$ cat src/rtl/htif_mem_arb.sv
// Shares one memory request/response port between HTIF (requester 0) and core requesters.
// Round-robin arbitration with optional HTIF priority, per-requester read tracking, tag routing.
module htif_mem_arb #(
   parameter int unsigned NREQ         = 4,
   parameter int unsigned ID_BITS      = 2,
   parameter int unsigned REQ_TAG_BITS = 3,
   parameter int unsigned MAX_OUT      = 4
) (
   input  logic                            clk,
   input  logic                            rst_n,
   input  logic                            htif_prio,
   input  logic [NREQ-1:0]                 req_val,
   output logic [NREQ-1:0]                 req_rdy,
   input  logic [NREQ-1:0]                 req_op,
   input  logic [32*NREQ-1:0]              req_addr,
   input  logic [128*NREQ-1:0]             req_data,
   input  logic [REQ_TAG_BITS*NREQ-1:0]    req_tag,
   output logic                            mem_req_val,
   input  logic                            mem_req_rdy,
   output logic                            mem_req_op,
   output logic [31:0]                     mem_req_addr,
   output logic [127:0]                    mem_req_data,
   output logic [ID_BITS+REQ_TAG_BITS-1:0] mem_req_tag,
   input  logic                            mem_resp_val,
   input  logic [127:0]                    mem_resp_data,
   input  logic [ID_BITS+REQ_TAG_BITS-1:0] mem_resp_tag,
   output logic [NREQ-1:0]                 resp_val,
   output logic [127:0]                    resp_data,
   output logic [REQ_TAG_BITS-1:0]         resp_tag,
   output logic                            error
);

   localparam int unsigned TagBits = ID_BITS + REQ_TAG_BITS;
   localparam logic [2:0]  MaxOut  = 3'(MAX_OUT);

   logic                 full_q;
   logic                 op_q;
   logic [31:0]          addr_q;
   logic [127:0]         data_q;
   logic [TagBits-1:0]   tag_q;
   logic [ID_BITS-1:0]   rr_ptr_q, rr_ptr_d;
   logic [2:0]           outstanding_q [NREQ];
   logic [2:0]           outstanding_d [NREQ];
   logic                 error_q;

   logic [NREQ-1:0]      elig;
   logic                 win_any;
   logic [ID_BITS-1:0]   win;
   logic [ID_BITS-1:0]   scan_idx;
   logic                 can_accept, accept;
   logic [ID_BITS-1:0]   resp_id;
   logic                 id_valid, resp_ok;
   logic [NREQ-1:0]      cnt_inc, cnt_dec;

   // Writes never produce a response, so they bypass the outstanding limit.
   always_comb begin
      for (int i = 0; i < NREQ; i++) begin
         elig[i] = req_val[i] && (req_op[i] || (outstanding_q[i] < MaxOut));
      end
   end

   always_comb begin
      win_any  = 1'b0;
      win      = '0;
      scan_idx = '0;
      if (htif_prio && elig[0]) begin
         win_any = 1'b1;
      end else begin
         for (int unsigned k = 0; k < NREQ; k++) begin
            scan_idx = ID_BITS'((32'(rr_ptr_q) + k) % NREQ);
            if (!win_any && elig[scan_idx]) begin
               win_any = 1'b1;
               win     = scan_idx;
            end
         end
      end
   end

   assign can_accept = !full_q || mem_req_rdy;
   assign accept     = win_any && can_accept;
   assign rr_ptr_d   = (32'(win) == NREQ - 1) ? '0 : win + 1'b1;

   always_comb begin
      for (int i = 0; i < NREQ; i++) begin
         req_rdy[i] = accept && (win == ID_BITS'(i));
      end
   end

   assign resp_id  = mem_resp_tag[TagBits-1:REQ_TAG_BITS];
   assign id_valid = 32'(resp_id) < NREQ;
   assign resp_ok  = mem_resp_val && id_valid && (outstanding_q[resp_id] != '0);

   always_comb begin
      for (int i = 0; i < NREQ; i++) begin
         cnt_inc[i] = accept && !req_op[win] && (win == ID_BITS'(i));
         cnt_dec[i] = resp_ok && (resp_id == ID_BITS'(i));
         resp_val[i] = cnt_dec[i];
         unique case ({cnt_inc[i], cnt_dec[i]})
            2'b10:   outstanding_d[i] = outstanding_q[i] + 3'd1;
            2'b01:   outstanding_d[i] = outstanding_q[i] - 3'd1;
            default: outstanding_d[i] = outstanding_q[i];
         endcase
      end
   end

   always_ff @(posedge clk or negedge rst_n) begin
      if (!rst_n) begin
         full_q   <= 1'b0;
         op_q     <= 1'b0;
         addr_q   <= '0;
         data_q   <= '0;
         tag_q    <= '0;
         rr_ptr_q <= '0;
         error_q  <= 1'b0;
         for (int i = 0; i < NREQ; i++) outstanding_q[i] <= '0;
      end else begin
         full_q  <= accept || (full_q && !mem_req_rdy);
         error_q <= error_q || (mem_resp_val && !resp_ok);
         // Register only loads on accept, so a held request never changes.
         if (accept) begin
            op_q     <= req_op[win];
            addr_q   <= req_addr[win*32 +: 32];
            data_q   <= req_data[win*128 +: 128];
            tag_q    <= {win, req_tag[win*REQ_TAG_BITS +: REQ_TAG_BITS]};
            rr_ptr_q <= rr_ptr_d;
         end
         for (int i = 0; i < NREQ; i++) outstanding_q[i] <= outstanding_d[i];
      end
   end

   assign mem_req_val  = full_q;
   assign mem_req_op   = op_q;
   assign mem_req_addr = addr_q;
   assign mem_req_data = data_q;
   assign mem_req_tag  = tag_q;
   assign resp_data    = mem_resp_data;
   assign resp_tag     = mem_resp_tag[REQ_TAG_BITS-1:0];
   assign error        = error_q;

endmodule

$ cat config.mk
export PLATFORM = ihp-sg13g2
export DESIGN_NAME = htif_mem_arb
export DESIGN_NICKNAME = d
export VERILOG_FILES = /design/src/rtl/htif_mem_arb.sv
export SDC_FILE = /design/constraint.sdc
export NUM_CORES = 1
export LEC_CHECK = 0
export BUFFER_PORTS_ARGS = -buffer_cell sg13g2_buf_1
export CAP_MARGIN = 20
export CELL_PAD_IN_SITES_DETAIL_PLACEMENT = 1
export CELL_PAD_IN_SITES_GLOBAL_PLACEMENT = 1
export CORE_AREA = 20 20 363 366
export DETAILED_ROUTE_END_ITERATION = 7
export DIE_AREA = 0 0 383 386
export HOLD_SLACK_MARGIN = 0.08
export PLACE_DENSITY_LB_ADDON = 0.08
export SKIP_LAST_GASP = 1
export SYNTH_ARGS = -nofsm -noshare
export SYNTH_HDL_FRONTEND = slang
export SYNTH_SLANG_ARGS = --single-unit
$ cat constraint.sdc
create_clock -name clk -period 2.2 [get_ports clk]
set_clock_uncertainty 0.15 [all_clocks]
set_input_delay 0.11 -clock clk [delete_from_list [all_inputs] [get_ports clk]]
set_output_delay 0.11 -clock clk [all_outputs]
set_load 0.03 [all_outputs]
# ---- Word-level counts from Yosys, hierarchy flattened
# Cells that the tools add are included.
dict set report classes {
  n_mux 31
  eq_ne 14
  add_sub_neg 12
  n_mul 1
  reduce_logical 46
  n_shift 3
  magnitude_cmp 10
  bitwise 1
}
# operator count
set op_table {}
lappend op_table {{512-bit by 10-bit variable part select with 128-bit output} 1}
lappend op_table {{128-bit by 8-bit variable part select with 32-bit output} 1}
lappend op_table {{1-bit logical AND} 25}
lappend op_table {{3-bit case mux with 2 select lines} 4}
lappend op_table {{2-bit == test, second input constant} 8}
lappend op_table {{2-bit by 3-bit less-than comparator with 1-bit output, second input constant} 5}
lappend op_table {{1-bit two-way mux} 13}
lappend op_table {{3-bit by 1-bit adder with 3-bit output, second input constant} 4}
lappend op_table {{2-bit by 1-bit == test with 1-bit output, second input constant} 6}
lappend op_table {{3-bit less-than comparator, second input constant} 4}
lappend op_table {{2-bit two-way mux} 6}
lappend op_table {{12-bit by 5-bit variable part select with 3-bit output} 1}
lappend op_table {{3-bit by 1-bit subtractor with 3-bit output, second input constant} 4}
lappend op_table {{1-bit binary-select mux with 2-bit select} 5}
lappend op_table {{2-bit nonzero test} 4}
lappend op_table {{1-bit logical NOT} 7}
lappend op_table {{1-bit logical OR} 7}
lappend op_table {{3-bit binary-select mux with 2-bit select} 1}
lappend op_table {{3-bit two-way mux} 2}
lappend op_table {{2-bit by 1-bit adder with 2-bit output, second input constant} 2}
lappend op_table {{2-bit adder, second input constant} 2}
lappend op_table {{2-bit logical NOT} 2}
lappend op_table {{2-bit by 2-bit multiplier with 4-bit output, second input constant} 1}
lappend op_table {{3-bit >= comparator, second input constant} 1}
lappend op_table {{2 further kinds} 2}
dict set report totals {
  output_inout_bits 307
  reg_bits 182
}

# ---- Depth between registers and ports, before layout
# Gate-level depths: netlist (run 1).
dict set report logic_depth {
  depth_word 26
  ltp_mapped 12
  depth_no_buf 7
}

# ---- Worst setup path after synthesis (run 1)
# Ideal clock, no wire load.
dict set report synth_timing {
  kind {reg-to-output}
  startpoint {register outstanding_q[8] (netlist name)}
  endpoint {output port req_rdy[2]}
  n_path_buf 4
  required_time_ns 1.940
  setup_slack_ns 0.552
  path_stages_with_launch 10
  arrival_ns 1.388
  cell_sequence {dfrbpq_1 nand2b_2 a221oi_1 nor2b_1 nor3_1 buf_2 buf_8 buf_8 buf_2 nor3_1}
}
dict set report synth_via {
  elab_chain_len 21
  elab_cells_between_ends 33
}
# element line_no
set synth_rtl {}
lappend synth_rtl {{from (decl)} 42} ;# logic [2:0] outstanding_q [NREQ];
lappend synth_rtl {{3-bit less-than comparator (*)} 58} ;# elig[i] = req_val[i] && (req_op[i] || (outstanding_q[i] < MaxOut));
lappend synth_rtl {{1-bit logical OR (*)} 58}
lappend synth_rtl {{1-bit logical AND (*)} 58}
lappend synth_rtl {{1-bit binary-select mux with 2-bit select} 71} ;# if (!win_any && elig[scan_idx]) begin
lappend synth_rtl {{1-bit two-way mux (not written as such)} 71}
lappend synth_rtl {{1-bit two-way mux} 71}
lappend synth_rtl {{1-bit two-way mux} 66} ;# if (htif_prio && elig[0]) begin
lappend synth_rtl {{1-bit logical NOT} 71}
lappend synth_rtl {{[5 not listed]} n/a}
lappend synth_rtl {{1-bit two-way mux} 71}
lappend synth_rtl {{1-bit two-way mux} 66}
lappend synth_rtl {{1-bit logical NOT} 71}
lappend synth_rtl {{1-bit logical AND} 71}
lappend synth_rtl {{2-bit two-way mux / 1-bit two-way mux (equally long branches)} 71}
lappend synth_rtl {{2-bit two-way mux / 1-bit two-way mux (equally long branches)} 66}
lappend synth_rtl {{2-bit == test / 1-bit logical AND (equally long branches)} {85, 80}}
lappend synth_rtl {{1-bit logical AND (*)} 85} ;# req_rdy[i] = accept && (win == ID_BITS'(i));
lappend synth_rtl {{to (decl)} 13} ;# output logic [NREQ-1:0] req_rdy,
# Every way passes the cells marked *; elsewhere a longest branch is shown, timed or not. The select of a mux whose other input is x is not followed.

# ---- Worst setup path after layout (run 1)
dict set report layout_timing {
  startpoint {input port req_op[2]}
  endpoint {register data_q[110] (netlist: mem_req_data[110])}
}
dict set report layout_via {
  elab_chain_len 19
  elab_cells_between_ends 31
}
# element line_no
set layout_rtl {}
lappend layout_rtl {{from (decl)} 14} ;# input logic [NREQ-1:0] req_op,
lappend layout_rtl {{1-bit logical OR (*)} 58}
lappend layout_rtl {{1-bit logical AND (*)} 58}
lappend layout_rtl {{1-bit binary-select mux with 2-bit select} 71}
lappend layout_rtl {{1-bit two-way mux (not written as such)} 71}
lappend layout_rtl {{1-bit two-way mux} 71}
lappend layout_rtl {{1-bit two-way mux} 66}
lappend layout_rtl {{1-bit logical NOT} 71}
lappend layout_rtl {{1-bit logical AND} 71}
lappend layout_rtl {{[3 not listed]} n/a}
lappend layout_rtl {{1-bit logical AND} 71}
lappend layout_rtl {{1-bit two-way mux} 71}
lappend layout_rtl {{1-bit two-way mux} 66}
lappend layout_rtl {{1-bit logical NOT} 71}
lappend layout_rtl {{1-bit logical AND} 71}
lappend layout_rtl {{2-bit two-way mux / 1-bit two-way mux (equally long branches)} 71}
lappend layout_rtl {{2-bit two-way mux / 1-bit two-way mux (equally long branches)} 66}
lappend layout_rtl {{512-bit by 10-bit variable part select with 128-bit output / 1-bit logical AND (equally long branches)} {123, 80}}
lappend layout_rtl {{to (signal assigned)} 123} ;# data_q <= req_data[win*128 +: 128];
lappend layout_rtl {{to (decl)} 39} ;# logic [127:0] data_q;
# Marked as above.
# A chain may end at the register's enable or synchronous reset.

==> results of run 1 <==
[how the worst max path moves through the flow]
stage | depth (start not counted) | slack, ps | to
2_1_floorplan | 9 | 550 | req_rdy[2]
3_3_place_gp | 11 | 140 | mem_req_addr[18]$_DFFE_PN0P_
3_5_place_dp | 12 | -210 | mem_req_addr[18]$_DFFE_PN0P_
4_1_cts | 11 | 0.2 | req_rdy[1]
5_1_grt | 13 | -100 | req_rdy[1]
6_report | 13 | 60 | mem_req_data[110]$_DFFE_PN0P_
[placed cells by master (no fill, tap or decap), types with 2 or more instances in the layout]
cell,instances
buf_1,1034
dlygate4sd3_1,796
a22oi_1,226
dfrbpq_1,180
nand3_1,125
o21ai_1,116
inv_1,108
mux2_1,106
a221oi_1,86
a21o_1,63
buf_2,57
buf_16,49
nor2_1,32
nand3b_1,26
buf_4,26
nand2_1,17
buf_8,16
and2_1,10
nor3_1,9
xnor2_1,7
nand2b_1,5
a21oi_1,3
nand2b_2,2
nor2b_1,2
and2_2,2
nor2_2,2
nor3_2,2
and4_1,2
dfrbpq_2,2
[where the power goes]
group	internal, mW	switching (mW)	total, mW
Combinational	3.63	5.67	9.31
Clock	3.24	1.39	4.64
Sequential	6.58	0.565	7.15
Total	13.5	7.63	21.1
[flip-flops by register name (all words and copies together) (netlist names)]
name           count
mem_req_op         1
mem_req_data     128
rr_ptr_q           2
error              1
mem_req_tag        5
outstanding_q     12
mem_req_addr      32
mem_req_val        1
[cells by family (layout without fill, tap and decap cells)]
group                  count (synthesis)  count (layout)  share of synthesized area
XOR/XNOR                               8               8                    0.00533
AO/OA/AOI/OAI                        495             495                      0.257
other                                  0               1                          0
flip-flops                           182             182                      0.410
buffers and inverters                371            2086                      0.133
AND/OR/NAND/NOR                      246             246                      0.105
multiplexers                         107             107                     0.0901
[metal layers]
metal / vias to the layer above / part of all wire
Metal1: 8680 / -
Metal2: 9510 / 0.53
Metal3: 666 / 0.42
Metal4: 22 / 0.041
Metal5: - / 0.0012
[worst max-delay path, cell delays in order]
cell and delay [ps]:
dlygate4sd3_1 360, buf_1 100, inv_1 50, a221oi_1 200, a221oi_1 160, buf_1 120, nor2_2 90, buf_8 100
buf_1 140, mux2_1 190, dlygate4sd3_1 390, a22oi_1 110, o21ai_1 70
[what timing repair did]
item                                   in CTS  in global routing
pin swaps                                   1                  8
setup endpoints to repair                  38                 58
endpoints found under the hold margin     310                163
resized for setup                           7                 20
setup buffers                               1                  9
hold buffers                              465                332
[cells in the mapped netlist (all sizes together)]
cell | count | area [um^2]
mux4 | 1 | 38.1
a221oi | 86 | 1250
a21o | 64 | 813
nor3 | 11 | 107
a21oi | 3 | 27.2
nand2b | 7 | 74.4
nand2 | 18 | 131
a22oi | 226 | 2450
nand3 | 125 | 1130
xnor2 | 7 | 102
and3 | 1 | 12.7
or3 | 1 | 12.7
xor2 | 1 | 14.5
o21ai | 116 | 1050
mux2 | 106 | 1920
nand3b | 26 | 330
nor2 | 34 | 250
and2 | 12 | 109
or2 | 2 | 18.1
nor4 | 2 | 32.7
dfrbpq | 182 | 8920
nand4 | 1 | 10.9
nor2b | 3 | 27.2
and4 | 2 | 29.0
buf | 273 | 2350
or4 | 1 | 14.5
inv | 98 | 533
[per-stage QoR]
stage | instance area (um^2) | setup slack [ps] | utilization | total power, mW | std cells
6_report | 43500 | 60.1 | 0.373 | 21.1 | 3125
5_1_grt | 43500 | -101 | 0.373 | 22.2 | 3125
4_1_cts | 38000 | 0.239 | 0.326 | 20.7 | 2784
3_5_place_dp | 28100 | -212 | 0.241 | 15.3 | 2259
3_3_place_gp | 28100 | 140 | 0.241 | 15.3 | 2257
2_1_floorplan | 21800 | 552 | - | 12.0 | 1409
[layout make-up]
| class | instances | area [um^2] | share of cell area |
|---|---|---|---|
| Inverter | 98 | 533 | 0.0123 |
| Sequential cell | 182 | 8920 | 0.205 |
| Clock inverter | 10 | 54.4 | 0.00125 |
| Antenna cell | 1 | 5.44 | 0.000125 |
| Timing Repair Buffer | 1929 | 21800 | 0.500 |
| Multi-Input combinational cell | 856 | 10000 | 0.230 |
| Clock buffer | 49 | 2220 | 0.0511 |
==> results.cfg, run 1 <==
[outcome]
outcome = finished with violations
violations = fanout limit

[floorplan]
n_tap_cell = 0
coreArea_um2 = 117000
die_h_um = 386
rows = 90
dieArea_um2 = 148000
ios = 1105
start_util = 0.187
die_w_um = 383

[cts]
cts.clk_slew.worst_paths_ps = 20
cts_sinks = 182
tritoncts = built
cts_made_buffers = 49
clk_path_buf_depth = 3
cts-htree-levels = 5
root_buffer = buf_16
clock_latency_ps = 310

[power]
power_density_nw_per_um2 = 485
vdd_drop_max_mv = 12.4
leakage_nw = 4690

[critical_path]
worstSetupStartpointType = primary input
worst_ep_arrival_time_ps = 2180
critPathCaptureType = flip-flop
crit_start = req_op[2]
rr_worst_depth = 11
r2r_start = outstanding_q[8]$_DFFE_PN0P_
crit_type = primary input to flip-flop
critPathMaxFanout = 4
reg2reg_to = mem_req_data[110]$_DFFE_PN0P_
cp.required_ps = 2240
ff2ff_setup_slack_ps = 90

[logic_synthesis]
ys_types = 34
synth_area_um2 = 21800
yosys_warnings = 1
yosys_register_bits = 182
synth_nets = 2207
yosysSeqAreaShare = 0.410
syn_inst = 1409
syn_avg_cell_area_um2 = 15.5

[final_layout]
nets = 3914
syn_to_final_growth_pct = 99.8
fill_cells = 8412
post_route_cells_drive_above_1_share = 0.0525

[detailed_routing]
metal2_length_mm = 76.0
finalWirelength_mm = 143
routed-wl-metal4_mm = 5.91
routedWlPerCell_um = 45.6
route.metal3.wl_mm = 60.5
ant_nets = 0
first_pass_iters = 5
via_per_inst = 6.04
detail_route.drc_violations = 0
vias = 18900
drt_iter0_drc = 1481

[sta]
period_needed_ps = 2140
timing.fmax_mhz = 467
worstMarginPinSlew_ps = 487
setup_viol = 0
hold_viol_final = 0
worst_hold_slack_ps = 137
rsz0062_at_grt = true
drv_fanout = 1
timing.final.crit_share = 0.973
tns_ps = 0
slew_violations = 0
relSlewSlack = 0.806

[grt]
grt_max_degree = 17
grt_pass1_wl_mm = 177
antenna_found_initial = 6
grt_use_metal2 = 0.275
gr-usage-metal4 = 0.00299
busiest_layer = Metal2
grt_overflow = 0
grt_pass1_vias = 18700
use_metal3 = 0.178
grtUsageTotal = 0.112

[place]
portBuffers = 842
routabilityCongestion = 0.678
dp_hpwl_mm = 103

[flow_run]
max_cap_viol_count = 0

[hold_path]
holdCritPathClass = primary input to flip-flop
hold_depth = 5
hold-path-endpoint = rr_ptr_q[1]$_DFFE_PN0P_
worstHoldStart = req_val[0]
Note: power is estimated with default switching activity, not from simulation.
==> run 2, diff against run 1 <==
--- a/config.mk
+++ b/config.mk
@@ -6,13 +6,13 @@
 export NUM_CORES = 1
 export LEC_CHECK = 0
 export BUFFER_PORTS_ARGS = -buffer_cell sg13g2_buf_1
-export CAP_MARGIN = 20
-export CELL_PAD_IN_SITES_DETAIL_PLACEMENT = 1
-export CELL_PAD_IN_SITES_GLOBAL_PLACEMENT = 1
-export CORE_AREA = 20 20 363 366
+export CELL_PAD_IN_SITES_DETAIL_PLACEMENT = 2
+export CELL_PAD_IN_SITES_GLOBAL_PLACEMENT = 2
+export CORE_AREA = 20 20 358 361
 export DETAILED_ROUTE_END_ITERATION = 7
-export DIE_AREA = 0 0 383 386
+export DIE_AREA = 0 0 378 381
 export HOLD_SLACK_MARGIN = 0.08
+export MAX_ROUTING_LAYER = Metal4
 export PLACE_DENSITY_LB_ADDON = 0.08
 export SKIP_LAST_GASP = 1
 export SYNTH_ARGS = -nofsm -noshare
==> run 2 against run 1 <==
  * The run ends with fanout limit, setup timing unresolved
  * Sequential share of layout area is 0.49 points lower
  * First-iteration DRC count is 15% higher
  * Clock power hardly changed
  * Non-clock buffer count is 53 higher
  * Register-to-register slack worse by 40 ps
  * Critical path depth is 1 lower
  * Fmax is 3.5% lower
  * Die area is 2.6% lower
  * Largest cell class unchanged
  * Routed wire length is 11% higher
  * Power is 2.3% higher
==> results.cfg, run 2 (synthesis results as in run 1) <==
[outcome]
outcome = finished with violations
violations = fanout limit, setup timing

[critical_path]
cp.required_ps = 2240
critPathTopFamily = buffers and inverters
worst_ep_arrival_time_ps = 2250
cp_num_buf_inv = 5
r2r_start = outstanding_q[11]$_DFFE_PN0P_
ff2ff_setup_slack_ps = 50
critPathMaxFanout = 8
endpoint = mem_req_data[25]$_DFFE_PN0P_
cp_num_cells = 12
crit_type = primary input to flip-flop
cp_cell_sequence = dlygate4sd3_1, buf_1, and2_1, a221oi_1, nor2_1, nor3_2, buf_8, buf_2, mux2_1, dlygate4sd3_1, o21ai_1, a221oi_1
rr_worst_depth = 10
max_stage_delay_ps = 380
crit_start = req_val[0]
slowest_stage = dlygate4sd3_1
worstSetupStartpointType = primary input
reg2reg_to = mem_req_data[25]$_DFFE_PN0P_
critPathCaptureType = flip-flop

[grt]
grtUsageTotal = 0.161
gr-usage-metal4 = 0.00227
grt_use_metal2 = 0.290
grt_overflow = 0
use_metal3 = 0.186
antenna_found_initial = 7
busiest_layer = Metal2
grt_max_degree = 17
grt_pass1_vias = 19000
grt_pass1_wl_mm = 182

[floorplan]
start_util = 0.192
dieArea_um2 = 144000
rows = 89
die_h_um = 381
coreArea_um2 = 114000
die_w_um = 378
n_tap_cell = 0
ios = 1105

[final_layout]
fin_area_um2 = 44600
nets = 3967
post_route_cells_drive_above_1_share = 0.0526
final_common_cell = buf_1
syn_to_final_growth_pct = 105
layout.cells.most_common_list = buf_1, dlygate4sd3_1, a22oi_1
final_cells = 3184
largest_register_ffs = 128

[detailed_routing]
ant_nets = 0
routedWlPerCell_um = 49.7
vias = 19700
detail_route.drc_violations = 0
drt_iter0_drc = 1706
finalWirelength_mm = 158
first_pass_iters = 5
via_per_inst = 6.19

[sta]
slew_violations = 0
finalWorstSetupSlack_ps = -16.9
rsz0062_at_grt = true
worst_hold_slack_ps = 142
setup_viol = 1
relSlewSlack = 0.807
timing.fmax_mhz = 451
worstMarginPinSlew_ps = 483
hold_viol_final = 0
drv_fanout = 1
timing.final.crit_share = 1.01
period_needed_ps = 2220

[cts]
cts_sinks = 182
cts.clk_slew.worst_paths_ps = 20
cts-htree-levels = 5
root_buffer = buf_16
clock_latency_ps = 330
clk_path_buf_depth = 3
cts_made_buffers = 49
tritoncts = built

[place]
dp_cells = 2247
routabilityCongestion = 0.879
dp_hpwl_mm = 106
place_area_um2 = 28100
place_ws_ps = 109
portBuffers = 842

[power]
power_mw = 21.6
vdd_drop_max_mv = 10.3
power_density_nw_per_um2 = 484
leakage_nw = 4680

[hold_path]
holdCritPathClass = flip-flop to flip-flop

[flow_run]
max_cap_viol_count = 0
run 2: report_power, final:
group          total (mW)  internal, mW  switching, mW
registers            7.21          6.58          0.625
logic                9.74          3.78           5.96
clock network        4.63          3.24           1.39
run 2: worst min path at each step:
stage / from / end / slack [ps] / cells past startpoint
after detailed placement: mem_resp_data[103] / resp_data[103] / 70 / 0
after global placement: mem_resp_data[103] / resp_data[103] / 70 / 0
final: mem_req_data[115]$_DFFE_PN0P_ / mem_req_data[115]$_DFFE_PN0P_ / 140 / 2
after floorplan: rst_n / error$_DFF_PN0_ / 60 / 0
after CTS: req_data[394] / mem_req_data[10]$_DFFE_PN0P_ / -140 / 3
after global routing: req_data[350] / mem_req_data[94]$_DFFE_PN0P_ / 60 / 4
run 2: area by class of cell:
cell class,count,area [um^2]
antenna,7,38.1
clock buffer,49,2220
clock inverter,10,54.4
fill,7655,68900
inverter,98,533
multi-input combinational,856,10000
sequential,182,8920
timing repair buffer,1982,22800
run 2: repair_timing:
action / 4_1_cts / 5_1_grt
hold endpoints to repair: 308 / 164
endpoints found under the setup margin: 3 / 78
gates resized for setup: 3 / 37
setup buffers: 0 / 22
pin swaps: 0 / 16
hold buffers: 462 / 387
run 2: layer usage:
layer	routed length (um)	vias up	part of all wire
Metal2	86200	10100	0.54
Metal5	0	-	0
Metal3	64100	798	0.40
Metal4	8120	0	0.051
Metal1	-	8814	-
run 2: metrics by stage:
step	utilization	setup TNS [ps]
CTS	0.334	-38.1
floorplan	-	0
global placement	0.248	0
global route	0.393	-993
detailed placement	0.248	0
finish	0.393	-16.9
run 2: worst reg2reg max path, stage delays in order (launching register included):
cell and delay, ps:
dfrbpq_1 220, nand2b_2 110, a221oi_1 190, nor2_1 130, nor3_2 160, buf_8 140
buf_2 150, mux2_1 180, dlygate4sd3_1 380, o21ai_1 120, a221oi_1 100
==> run 3, diff against run 2 <==
--- a/config.mk
+++ b/config.mk
@@ -12,9 +12,7 @@
 export DETAILED_ROUTE_END_ITERATION = 7
 export DIE_AREA = 0 0 378 381
 export HOLD_SLACK_MARGIN = 0.08
-export MAX_ROUTING_LAYER = Metal4
 export PLACE_DENSITY_LB_ADDON = 0.08
-export SKIP_LAST_GASP = 1
 export SYNTH_ARGS = -nofsm -noshare
 export SYNTH_HDL_FRONTEND = slang
 export SYNTH_SLANG_ARGS = --single-unit
==> run 3 against run 2 <==
  * The run ends with fanout limit unresolved
  * Global-route usage fell by 4.5 points
  * Critical path depth increased by 2
  * Clock-buffer cell count stayed put
  * Worst setup slack improved by 90 ps
  * Largest power group unchanged
  * Power is 1.0% lower
==> results.cfg, run 3 (synthesis results as in run 1) <==
[final_layout]
final_cells = 3116
fill_cells = 7729
nets = 3905
largest_register_ffs = 128
syn_to_final_growth_pct = 99.9
post_route_cells_drive_above_1_share = 0.0488
final_common_cell = buf_1
layout.cells.most_common_list = buf_1, dlygate4sd3_1, a22oi_1
fin_area_um2 = 43500

[critical_path]
ff2ff_setup_slack_ps = 110
critPathMaxFanout = 8
worst_ep_arrival_time_ps = 2160
worstSetupStartpointType = primary input
critPathCaptureType = flip-flop
r2r_start = outstanding_q[11]$_DFFE_PN0P_
cp.required_ps = 2230
crit_type = primary input to flip-flop
crit_start = req_op[2]

[hold_path]
worstHoldStart = req_addr[102]
holdCritPathClass = primary input to flip-flop

[detailed_routing]
ant_nets = 0
via_per_inst = 6.17
routedWlPerCell_um = 49.3
first_pass_iters = 5
detail_route.drc_violations = 0
vias = 19200
drt_iter0_drc = 1425
finalWirelength_mm = 154

[sta]
relSlewSlack = 0.805
worstMarginPinSlew_ps = 489
hold_viol_final = 0
drv_fanout = 1
timing.final.crit_share = 0.967
rsz0062_at_grt = true
setup_viol = 0
timing.fmax_mhz = 470
slew_violations = 0
period_needed_ps = 2130

[power]
vdd_drop_max_mv = 10.4
leakage_nw = 4720
power_density_nw_per_um2 = 491

[place]
dp_cells = 2247
dp_hpwl_mm = 106
portBuffers = 842
place_area_um2 = 28100
routabilityCongestion = 0.692

[floorplan]
die_w_um = 378
start_util = 0.192
ios = 1105
rows = 89
n_tap_cell = 0
coreArea_um2 = 114000
dieArea_um2 = 144000
die_h_um = 381

[cts]
cts.clk_slew.worst_paths_ps = 20
cts-htree-levels = 5
cts_sinks = 182
tritoncts = built
clock_latency_ps = 310
cts_made_buffers = 49
root_buffer = buf_16
clk_path_buf_depth = 3

[grt]
grt_max_degree = 17
antenna_found_initial = 3
grt_pass1_wl_mm = 181
grt_pass1_vias = 18800
grt_overflow = 0
grtUsageTotal = 0.117

[outcome]
violations = fanout limit
outcome = finished with violations

[flow_run]
max_cap_viol_count = 0
-- run 3: worst max-delay path: stages --
cell	delay, ps
dlygate4sd3_1	370
buf_1	120
inv_1	60
a221oi_1	180
a221oi_1	170
buf_1	120
nor2_2	90
buf_2	110
buf_8	100
buf_8	100
buf_2	150
mux2_1	190
a22oi_1	200
o21ai_1	90
-- run 3: through the flow --
stage	worst slack, ps	power [mW]	setup TNS (ps)	util	hold slack, ps
6_report	73.2	21.4	0	0.383	109
5_1_grt	-66.2	22.4	-626	0.383	84.4
4_1_cts	-27.4	20.8	-38.1	0.334	-139
3_5_place_dp	109	15.4	0	0.248	70.1
3_3_place_gp	139	15.4	0	0.248	70.1
2_1_floorplan	552	12.0	0	-	57.0
-- run 3: area by class of cell --
| class | count | area (um^2) | share of cell area |
|---|---|---|---|
| multi-input cells | 856 | 10000 | 0.230 |
| flip-flops and latches | 182 | 8920 | 0.205 |
| inverters | 98 | 533 | 0.0123 |
| clock inverters | 10 | 54.4 | 0.00125 |
| repair buffers | 1920 | 21800 | 0.501 |
| diodes | 1 | 5.44 | 0.000125 |
| clock buffers | 49 | 2220 | 0.0511 |
-- run 3: repair_timing --
action	in CTS	in global routing
hold buffers	462	331
setup buffers	0	16
pin swaps	0	10
hold endpoints to repair	308	162
endpoints found under the setup margin	3	80
gates resized for setup	3	18
-- run 3: metal layers --
layer   global-route usage  vias to the layer above  wire (um)
Metal4             0.00238                       11       6690
Metal3               0.186                      699      63100
Metal1                   -                     8682          -
Metal5                   0                        -        143
Metal2               0.289                     9839      83700
-- run 3: worst paths after layout --
kind                                            endpoint  cells past startpoint
max reg2reg                mem_req_data[123]$_DFFE_PN0P_                     12
min in group asynchronous  mem_req_data[114]$_DFFE_PN0P_                      1
min reg2reg                mem_req_data[115]$_DFFE_PN0P_                      2
max                         mem_req_addr[10]$_DFFE_PN0P_                     14
min                          mem_req_addr[6]$_DFFE_PN0P_                      4
max in group asynchronous   mem_req_data[85]$_DFFE_PN0P_                      4
-- run 3: where the power goes --
part | total [mW] | internal [mW] | switching [mW]
combinational | 9.52 | 3.65 | 5.87
sequential | 7.20 | 6.58 | 0.618
clock | 4.63 | 3.24 | 1.39
total | 21.4 | 13.5 | 7.88
